$ cat src/rtl/muacm_in_fifo.sv
// muacm_in_fifo: user-side IN staging FIFO with show-ahead head
// and immediate / idle-timeout flush hints for the data interface.
module muacm_in_fifo #(
    parameter int DEPTH_LOG2 = 4,
    parameter int TIMEOUT_W  = 12,
    parameter int TIMEOUT    = 2048
) (
    input  logic                  clk,
    input  logic                  rst_n,
    input  logic [7:0]            u_data,
    input  logic                  u_last,
    input  logic                  u_valid,
    output logic                  u_ready,
    input  logic                  u_flush,
    output logic [7:0]            in_data,
    output logic                  in_last,
    output logic                  in_valid,
    input  logic                  in_ready,
    output logic                  in_flush_now,
    output logic                  in_flush_time,
    output logic [DEPTH_LOG2:0]   level
);

    localparam int DEPTH = 1 << DEPTH_LOG2;
    localparam logic [DEPTH_LOG2:0]  FULL_LVL = (DEPTH_LOG2+1)'(DEPTH);
    localparam logic [DEPTH_LOG2:0]  ONE_LVL  = (DEPTH_LOG2+1)'(1);
    localparam logic [TIMEOUT_W-1:0] TMO      = TIMEOUT_W'(TIMEOUT);

    logic [8:0]            mem [DEPTH];
    logic [DEPTH_LOG2-1:0] wr_ptr;
    logic [DEPTH_LOG2-1:0] rd_ptr;
    logic [TIMEOUT_W-1:0]  timer;
    logic                  flush_now_q;
    logic                  push;
    logic                  pop;
    logic                  empty;
    logic                  flag_set;
    logic                  flag_clr;
    logic [8:0]            head;

    // Handshake decode and show-ahead head presentation
    always_comb begin
        empty         = (level == '0);
        u_ready       = (level != FULL_LVL);
        in_valid      = ~empty;
        push          = u_valid & u_ready;
        pop           = in_valid & in_ready;
        head          = mem[rd_ptr];
        in_data       = in_valid ? head[7:0] : 8'h00;
        in_last       = in_valid & head[8];
        flag_set      = (push & u_last) | (u_flush & (~empty | push));
        flag_clr      = pop & ~push & (level == ONE_LVL);
        in_flush_now  = flush_now_q;
        in_flush_time = (timer == TMO) & ~empty;
    end

    // Storage array; contents are don't-care until written
    always_ff @(posedge clk) begin
        if (push) begin
            mem[wr_ptr] <= {u_last, u_data};
        end
    end

    // Pointers and fill level
    always_ff @(posedge clk or negedge rst_n) begin
        if (!rst_n) begin
            wr_ptr <= '0;
            rd_ptr <= '0;
            level  <= '0;
        end else begin
            if (push) begin
                wr_ptr <= wr_ptr + 1'b1;
            end
            if (pop) begin
                rd_ptr <= rd_ptr + 1'b1;
            end
            if (push & ~pop) begin
                level <= level + 1'b1;
            end else if (pop & ~push) begin
                level <= level - 1'b1;
            end
        end
    end

    // Sticky immediate-flush flag; a new set wins over the emptying pop
    always_ff @(posedge clk or negedge rst_n) begin
        if (!rst_n) begin
            flush_now_q <= 1'b0;
        end else if (flag_set) begin
            flush_now_q <= 1'b1;
        end else if (flag_clr) begin
            flush_now_q <= 1'b0;
        end
    end

    // Idle timer: restarts on every push, saturates at the timeout
    always_ff @(posedge clk or negedge rst_n) begin
        if (!rst_n) begin
            timer <= '0;
        end else if (push | empty) begin
            timer <= '0;
        end else if (timer != TMO) begin
            timer <= timer + 1'b1;
        end
    end

endmodule

$ cat config.mk
export PLATFORM = asap7
export DESIGN_NAME = muacm_in_fifo
export DESIGN_NICKNAME = d
export VERILOG_FILES = /design/src/rtl/muacm_in_fifo.sv
export SDC_FILE = /design/constraint.sdc
export NUM_CORES = 1
export LEC_CHECK = 0
export BUFFER_PORTS_ARGS = -buffer_cell BUFx2_ASAP7_75t_R
export CORE_MARGIN = 1.2
export CORE_UTILIZATION = 62
export CORNER = BC
export DETAILED_ROUTE_END_ITERATION = 8
export PLACE_DENSITY = 0.82
export SYNTH_ARGS = -nofsm -noshare
export SYNTH_HDL_FRONTEND = slang
export SYNTH_SLANG_ARGS = --single-unit
$ cat constraint.sdc
# times in ps, capacitances in fF
create_clock -name clk -period 240 [get_ports clk]
set_input_delay 12 -clock clk [delete_from_list [all_inputs] [get_ports clk]]
set_output_delay 12 -clock clk [all_outputs]
set_load 2 [all_outputs]
# [After elaboration in Yosys (flattened, before gate mapping)]
# Memories as Yosys holds them, arrays and structs flattened.
# Cells that the tools add are included.
[classes] muxes=9 bitwise=15 eq_ne=4 reduce_logical=4 n_addsub=5
[op_table] operator="$mux W12" count=2
[op_table] operator="$add A12 B1 Y12 const B" count=1
[op_table] operator="$eq A12 B12 Y1 const B" count=1
[op_table] operator="$ne A12 B12 Y1 const B" count=1
[op_table] operator="$mux W5" count=2
[op_table] operator="$and A1 B1 Y1" count=9
[op_table] operator="$add A4 B1 Y4 const B" count=2
[op_table] operator="$mux W8" count=1
[op_table] operator="$reduce_bool A2 Y1" count=3
[op_table] operator="$add A5 B1 Y5 const B" count=1
[op_table] operator="$eq A5 B1 Y1 const B" count=1
[op_table] operator="$logic_not A5 Y1" count=1
[op_table] operator="$ne A5 B5 Y1 const B" count=1
[op_table] operator="$sub A5 B1 Y5 const B" count=1
[op_table] operator="$mux W1" count=4
[op_table] operator="$not A1 Y1" count=3
[op_table] operator="$or A1 B1 Y1" count=3
[totals] memories=1 ff_bits=26 input_bits=14 out_inout_bits=18 mem_bits_rw=144 word_cells=43
[mem_list] name="mem" words=16 word_bits=9 rd=1 rd_clocked_by_memory_dff=0 wr=1 line_no="29" text="logic [8:0] mem [DEPTH];"

# [Longest topological paths before layout]
# Gate-level depths: netlist of run 1.
[depth] ltp_word=7 mapped_depth=10 mapped_depth_nobuf=5

# [Worst setup path before layout of run 1]
# OpenSTA, ideal clock, no wires.
[synth_timing] kind="register to register" startpoint="register level[2]" endpoint="memory mem[5][8]" path_buffers=4 t_arrival_ps=203.2 setup_ps=15.1 setup_slack_ps=21.7 synth_period_minus_slack_ps=218.3 stages_incl_launch_ff=10 t_required_ps=224.9 path_cell_list="DFFASRHQNx1 -> BUFx6f -> AND4x1 -> BUFx6f -> AO21x1 -> OR5x1 -> BUFx3 -> BUFx3 -> NAND2x1 -> OA21x2"
[synth_between] elab_chain_len=4
[synth_lines] item="from (decl)" line_no="21" text="output logic [DEPTH_LOG2:0] level"
[synth_lines] item="from (signal assigned)" line_no="78" text="level <= level + 1'b1;"
[synth_lines] item="from (signal assigned)" line_no="80" text="level <= level - 1'b1;"
[synth_lines] item="$ne A5 B5 Y1" line_no="44" text="u_ready = (level != FULL_LVL);"
[synth_lines] item="$and A1 B1 Y1" line_no="46" text="push = u_valid & u_ready;"
[synth_lines] item="$mux W1" line_no="59" text="if (push) begin"
[synth_lines] item="$mux W1 (implied by the code)" line_no="60" text="mem[wr_ptr] <= {u_last, u_data};"
[synth_lines] item="to (decl)" line_no="29"
# No other way between the ends.

# [Worst setup path after layout of run 1]
[layout_timing] startpoint="register rd_ptr[0]" endpoint="output port in_data[5]"
[layout_between] elab_chain_len=2
[layout_lines] item="from (decl)" line_no="31" text="logic [DEPTH_LOG2-1:0] rd_ptr;"
[layout_lines] item="from (signal assigned)" line_no="75" text="rd_ptr <= rd_ptr + 1'b1;"
[layout_lines] item="$mem_v2 Z16 W9"
[layout_lines] item="$mux W8" line_no="49" text="in_data = in_valid ? head[7:0] : 8'h00;"
[layout_lines] item="to (decl)" line_no="15" text="output logic [7:0] in_data,"
# No other way between the ends.

==> results of run 1 <==
-- kinds of logic (layout without fill, tap and decap cells) --
family          Yosys count  count (layout)  synth area share [%]
compound gates          294             294                  24.0
xor+xnor                  9               9                  1.20
buf+inv                 123             188                  8.79
flops                   170             170                  43.2
other cells               1              26                0.0364
simple gates            305             305                  22.8
-- sequential cells by signal (all words and copies together), names as in the netlist --
register      flops
level             5
mem             144
wr_ptr            4
rd_ptr            4
timer            12
in_flush_now      1
-- metrics by stage --
step	instances	hold slack [ps]	total power [mW]	worst slack [ps]	TNS [ps]
after floorplan	927	-4.90	5.10	21.7	0
after global placement	1019	26.2	5.39	26.6	0
after detailed placement	1019	26.2	5.41	24.5	0
after CTS	1094	1.31	6.63	-28.9	-232
after global routing	1094	2.34	6.84	-40.0	-333
final	1094	4.67	6.66	-32.8	-267
-- tightest hold or removal path, stage by stage --
cell and delay, ps:
BUFx2 11, BUFx2 12, BUFx2 24, AO21x1 21
-- placed cells by master (no fill, tap or decap), types with 3 or more instances in the layout --
cell | Yosys | routed
TIEHIx1 | 1 | 26
AND2x4 | 0 | 7
OR5x1 | 3 | 3
AND5x1 | 8 | 8
BUFx8 | 0 | 3
OAI21x1 | 24 | 24
DFFASRHQNx1 | 26 | 26
AND2x2 | 56 | 49
OA21x2 | 29 | 29
DFFHQNx1 | 144 | 144
AND4x1 | 11 | 11
NAND2x1 | 48 | 48
INVx1 | 42 | 41
XNOR2x2 | 7 | 7
BUFx2 | 40 | 56
AO21x2 | 6 | 6
OA211x2 | 30 | 30
NOR2x1 | 140 | 140
OR3x1 | 19 | 19
BUFx4f | 16 | 4
BUFx16f | 0 | 4
BUFx6f | 12 | 6
BUFx3 | 5 | 41
AOI21x1 | 5 | 5
AOI22x1 | 9 | 9
BUFx10 | 0 | 17
INVx3 | 0 | 5
AO21x1 | 180 | 180
AO32x1 | 9 | 9
AND3x1 | 13 | 13
-- power groups by stage --
stage / clock network (mW) / logic (mW) / registers, mW
finish: 0.983 / 3.23 / 2.44
global placement: 0 / 2.93 / 2.47
CTS: 0.981 / 3.21 / 2.44
global route: 1.01 / 3.35 / 2.48
detailed placement: 0 / 2.95 / 2.47
floorplan: 0 / 2.69 / 2.41
-- timing repair --
action,CTS,global route
pin swaps,9,0
cloned,8,0
hold buffers,32,0
hold endpoints to repair,177,0
endpoints found under the setup margin,9,9
setup buffers,3,0
resized for setup,22,1
-- worst max-delay path by stage --
stage,startpoint,to,slack [ps],cells past startpoint
2_1_floorplan,level[2],mem[5][8],22,9
3_3_place_gp,rd_ptr[0],in_data[2],27,7
3_5_place_dp,rd_ptr[0],in_data[2],24,7
4_1_cts,rd_ptr[0],in_data[3],-29,8
5_1_grt,rd_ptr[0],in_data[3],-40,8
6_report,rd_ptr[0],in_data[5],-33,8
-- routing by layer --
metal / part of all wire (%) / global-route usage [%]
M2: 36 / 25.5
M3: 51 / 23.1
M4: 11 / 2.39
M5: 1.6 / 2.26
M6: 0 / 0
M7: 0 / 0
-- layout make-up --
type | instances | area share (%)
flip-flops and latches | 170 | 39.1
clock buffers | 24 | 3.54
clock inverters | 8 | 0.506
repair buffers | 113 | 8.42
tie cells | 26 | 0.858
well taps | 102 | 2.24
inverters | 43 | 1.44
multi-input cells | 608 | 43.9
==> results.json, run 1 <==
{
  "status": "complete, but fails checks",
  "violations": "setup timing",
  "yosys.area.top_type": "DFFHQNx1",
  "avgSynthCellArea_um2": 0.133,
  "wl_m4_um": 252,
  "globalplace.congestion": 0.554,
  "rows": 51,
  "drtIter0Drc": 191,
  "multiInputGateArea_um2": 58.1,
  "synth.distinct_cells": 36,
  "combPwrFrac_pct": 48.5,
  "cp.arrival_ps": 261,
  "r2r_start": "level[0]",
  "ys_seq_area_share_pct": 43.2,
  "final-max-slew-violation-count": 0,
  "cts_tree": "done",
  "cts_num_sinks": 170,
  "switching_share_pct": 34.2,
  "yosys-top-cells-count": "180 x AO21x1, 144 x DFFHQNx1, 140 x NOR2x1",
  "grt_pass1_vias": 7416,
  "nFillCells": 919,
  "post-route-min-period_ps": 273,
  "layout-drive-gt1-share_pct": 28.4,
  "yosysTopAreaCellShare_pct": 34.9,
  "wl_m2_um": 860,
  "wl_mm": 2.37,
  "dieArea_um2": 266,
  "cp_top_family": "compound AO/OA/AOI/OAI gates",
  "die_y_um": 16.3,
  "reg2reg_depth": 7,
  "synthArstFlopShare_pct": 15.3,
  "post-dp-hpwl_mm": 1.41,
  "slew_headroom_pct": 72.4,
  "final_area_um2": 133,
  "synth_ff_type": "DFFHQNx1",
  "cp_cell_sequence": "BUFx6f -> BUFx16f -> AND2x2 -> AO21x1 -> AOI22x1 -> OA21x2 -> AO32x1 -> BUFx3",
  "finalSetupViolCount": 9,
  "endpoint_kind": "output pin",
  "p_seq_share_pct": 36.7,
  "clk_pin_slew_worst_paths_ps": 16,
  "grt-ovfl-total": 0,
  "clkLatencyLatePin_ps": 63,
  "rsz0062_at_grt": "true",
  "p_sw_mw": 2.28,
  "num_io_pins": 32,
  "fmax_mhz": 3670,
  "fp.dieW_um": 16.3,
  "yosys_register_bits": 170,
  "layout_setup_ws_ps": -32.8,
  "r2r-end": "in_flush_now",
  "cp_max_fo": 11,
  "nets": 993,
  "drc": 0,
  "reg2reg_slack_ps": 16,
  "p_int_mw": 4.38,
  "viasPerCell": 7.51,
  "detail_route.wl_per_cell_um": 2.17,
  "regArea_um2": 51.8,
  "cp-start-kind": "flip-flop",
  "grt.total_usage_pct": 11.0,
  "grt_max_degree": 27,
  "hold_viol_final": 0,
  "area_delta_synth_final_pct": 10.3,
  "leakage_nw": 79.0,
  "cts_buffers": 17,
  "yosys.cell_count.top_type": "AO21x1",
  "whs_path_depth": 4,
  "finalCritPeriodShare_pct": 114,
  "antenna_cells": 0,
  "critPathMaxStageDelay_ps": 50,
  "wl_m3_mm": 1.22,
  "hold_path_class": "in -> reg",
  "ant_nets": 0,
  "grt_pass1_wl_mm": 3.74,
  "fin_util_pct": 69.3,
  "timing.max_cap.violations": 0,
  "clock_path_buffers": 2,
  "skew_ps": 3.96,
  "crit_slowest_cell": "DFFASRHQNx1",
  "root_buffer": "BUFx4",
  "core-area_um2": 191,
  "start_util_pct": 62.9,
  "critPathBufInv": 3,
  "hold_path_startpoint": "u_data[6]",
  "min_to": "mem[7][6]",
  "cellPowerDensity_nw_per_um2": 50200,
  "path_class": "reg -> out",
  "synth.yosys.warnings": 1,
  "worst_pin_slew_ps": 88.4,
  "place_area_um2": 122,
  "worstPathRequired_ps": 228,
  "pwr-share-clk_pct": 14.8,
  "synth_area_leaders": "DFFHQNx1 35%, AO21x1 13%, NOR2x1 10%",
  "synth_area_um2": 120,
  "ctsHtreeMaxLevel": 4,
  "postSynthCellCount": 902,
  "peakVddDrop_mv": 13.2,
  "drt_pass1_iterations": 4,
  "port_buffers": 31,
  "dr_total_vias": 8215
}
Power figures use the tool's default switching activity.
==> run 2: changes to the inputs <==
--- a/config.mk
+++ b/config.mk
@@ -5,12 +5,13 @@
 export SDC_FILE = /design/constraint.sdc
 export NUM_CORES = 1
 export LEC_CHECK = 0
+export ABC_AREA = 1
 export BUFFER_PORTS_ARGS = -buffer_cell BUFx2_ASAP7_75t_R
 export CORE_MARGIN = 1.2
-export CORE_UTILIZATION = 62
+export CORE_UTILIZATION = 63
 export CORNER = BC
 export DETAILED_ROUTE_END_ITERATION = 8
-export PLACE_DENSITY = 0.82
+export PLACE_DENSITY = 0.83
 export SYNTH_ARGS = -nofsm -noshare
 export SYNTH_HDL_FRONTEND = slang
 export SYNTH_SLANG_ARGS = --single-unit
==> results.json, run 2 <==
{
  "synth.yosys.warnings": 1,
  "grt_max_degree": 33,
  "cp_common_cell": "AOI21x1",
  "post-dp-hpwl_mm": 1.96,
  "endpoint_kind": "output pin",
  "ant_nets": 0,
  "dieArea_um2": 330,
  "hold_path_class": "in -> reg",
  "critPathMaxStageDelay_ps": 44,
  "p_int_mw": 4.25,
  "area_delta_synth_final_pct": 9.08,
  "synth.distinct_cells": 32,
  "avgSynthCellArea_um2": 0.126,
  "yosys-top-cells-count": "247 x NOR2x1, 179 x AOI21x1, 162 x INVx1",
  "layout_common_cells": "247 x NOR2x1, 179 x AOI21x1, 160 x INVx1, 144 x DFFHQNx1, 123 x NAND2x1",
  "tns_ps": -150,
  "cellPowerDensity_nw_per_um2": 45300,
  "grt_pass1_wl_mm": 4.83,
  "pwr-share-clk_pct": 13.0,
  "grt-ovfl-total": 0,
  "p_sw_mw": 3.49,
  "root_buffer": "BUFx4",
  "layout-drive-gt1-share_pct": 17.5,
  "worstPathRequired_ps": 228,
  "cp.arrival_ps": 246,
  "rsz0062_at_grt": "true",
  "yosysTopAreaCellShare_pct": 26.8,
  "path_class": "reg -> out",
  "slew_headroom_pct": 65.5,
  "drtIter0Drc": 85,
  "synth_area_leaders": "DFFHQNx1 27%, NOR2x1 14%, AOI21x1 13%",
  "cp_cell_sequence": "INVx1 -> BUFx5 -> AO21x1 -> AOI21x1 -> OAI21x1 -> AOI21x1 -> BUFx3",
  "layout_setup_ws_ps": -18.0,
  "fp.dieW_um": 18.2,
  "drc": 0,
  "largest-register": "mem",
  "critPathBufInv": 3,
  "nets": 1328,
  "globalplace.congestion": 0.566,
  "fmax_mhz": 3880,
  "rows": 57,
  "leakage_nw": 91.1,
  "die_y_um": 18.2,
  "status": "complete, but fails checks",
  "post-route-min-period_ps": 258,
  "finalCritPeriodShare_pct": 108,
  "postSynthCellCount": 1245,
  "crit_slowest_cell": "DFFASRHQNx1",
  "largest_reg_flops": 144,
  "yosys_register_bits": 170,
  "viasPerCell": 7.15,
  "drt_pass1_iterations": 4,
  "synthArstFlopShare_pct": 15.3,
  "ys_seq_area_share_pct": 33.1,
  "num_io_pins": 32,
  "cts_buffers": 17,
  "top_regs": "mem (144), timer (12), level (5)",
  "skew_ps": 4.30,
  "finalSetupViolCount": 9,
  "final_common_cell": "NOR2x1",
  "grt.total_usage_pct": 11.5,
  "clock_path_buffers": 2,
  "core-area_um2": 242,
  "hold_ws_ps": 2.15,
  "cp-start-kind": "flip-flop",
  "reg2reg_slack_ps": 6,
  "dr_total_vias": 10300,
  "peakVddDrop_mv": 15.9,
  "violations": "setup timing",
  "cp_max_fo": 32,
  "place_area_um2": 161,
  "cts_tree": "done",
  "synth_ff_type": "DFFHQNx1",
  "yosys.cell_count.top_type": "NOR2x1",
  "worst_pin_slew_ps": 110,
  "grt_pass1_vias": 9439,
  "start_util_pct": 64.8,
  "final_area_um2": 171,
  "final-max-slew-violation-count": 0,
  "combPwrFrac_pct": 57.3,
  "cts_num_sinks": 170,
  "yosys.area.top_type": "DFFHQNx1",
  "fin_util_pct": 70.7,
  "port_buffers": 31,
  "timing.max_cap.violations": 0,
  "p_seq_share_pct": 29.8,
  "synth_area_um2": 157,
  "ctsHtreeMaxLevel": 4,
  "clkLatencyLatePin_ps": 64,
  "antenna_cells": 0,
  "hold_viol_final": 0,
  "clk_pin_slew_worst_paths_ps": 13,
  "cp_top_family": "compound AO/OA/AOI/OAI gates",
  "wl_mm": 3.06,
  "detail_route.wl_per_cell_um": 2.13,
  "switching_share_pct": 45.1
}
[run 2: changes by cell type in the layout (fill, tap and decap cells not counted), sizes merged, moves of 10 or more]
cell   change
AOI21    +174
AO21     -135
NOR2     +127
INV      +121
NAND2     +88
NOR3      +64
OAI21     +48
AND2      -45
OA211     -30
OA21      -27
OR3       -17
XOR2      +10
[run 2: worst paths after layout]
path | start | endpoint | depth (start not counted)
min in group asynchronous | rst_n | level[1] | 5
worst min register to register | mem[15][3] | mem[15][3] | 1
worst max-delay path | rd_ptr[1] | in_data[7] | 7
worst min-delay path | u_data[7] | mem[3][7] | 4
max in group asynchronous | rst_n | rd_ptr[1] | 5
worst max register to register | level[0] | level[4] | 9
[run 2: layer usage]
layer / vias up / track usage, % / wire (um)
M1: 3982 / - / -
M2: 5671 / 27.7 / 1120
M3: 599 / 23.9 / 1550
M4: 48 / 2.52 / 345
M5: 0 / 1.65 / 42
M6: 0 / 0 / 0
M7: - / 0 / 0
[run 2: repair_timing]
item,4_1_cts,5_1_grt
hold endpoints to repair,156,0
pin swaps,3,10
endpoints found under the setup margin,10,10
gates resized for setup,23,12
hold buffers,24,0
cloned,5,2
setup buffers,3,0
[run 2: cell type report]
class | instances | area [um^2]
Clock buffer | 23 | 4.74
Tie cell | 26 | 1.14
Fill cell | 1210 | 70.9
Tap cell | 114 | 3.32
Timing Repair Buffer | 115 | 11.9
Sequential cell | 170 | 51.8
Clock inverter | 8 | 0.671
Multi-Input combinational cell | 820 | 90.1
Inverter | 164 | 7.28
[run 2: per-stage QoR]
stage,power [mW],setup WS (ps),instances
after global placement,6.46,17.7,1375
final,7.74,-18.0,1440
after floorplan,6.02,26.8,1270
after global routing,7.99,-25.1,1440
after detailed placement,6.51,15.4,1375
after CTS,7.68,-15.1,1438
[run 2: kinds of logic after synthesis]
logic type	synth area share [%]
other	0.0279
XOR/XNOR	1.23
AO/OA/AOI/OAI	21.7
flip-flops	33.1
AND/OR/NAND/NOR	34.3
buffers and inverters	9.72
[run 2: power groups by stage]
| stage | Sequential, mW | Clock (mW) | Combinational (mW) |
|---|---|---|---|
| after floorplan | 2.30 | 0 | 3.71 |
| after global placement | 2.34 | 0 | 4.12 |
| after detailed placement | 2.34 | 0 | 4.16 |
| after CTS | 2.31 | 1.00 | 4.37 |
| after global routing | 2.33 | 1.03 | 4.62 |
| final | 2.31 | 1.00 | 4.43 |
[run 2: worst reg2reg max path, stage delays in order, from the launching register on]
cell and delay, ps:
DFFASRHQNx1 49, NAND2x2 19, NOR2x2 14, AOI21x1 28
BUFx3 32, NAND2x2 21, INVx1 17, NAND2x1 10
NAND3x1 14, BUFx2 16
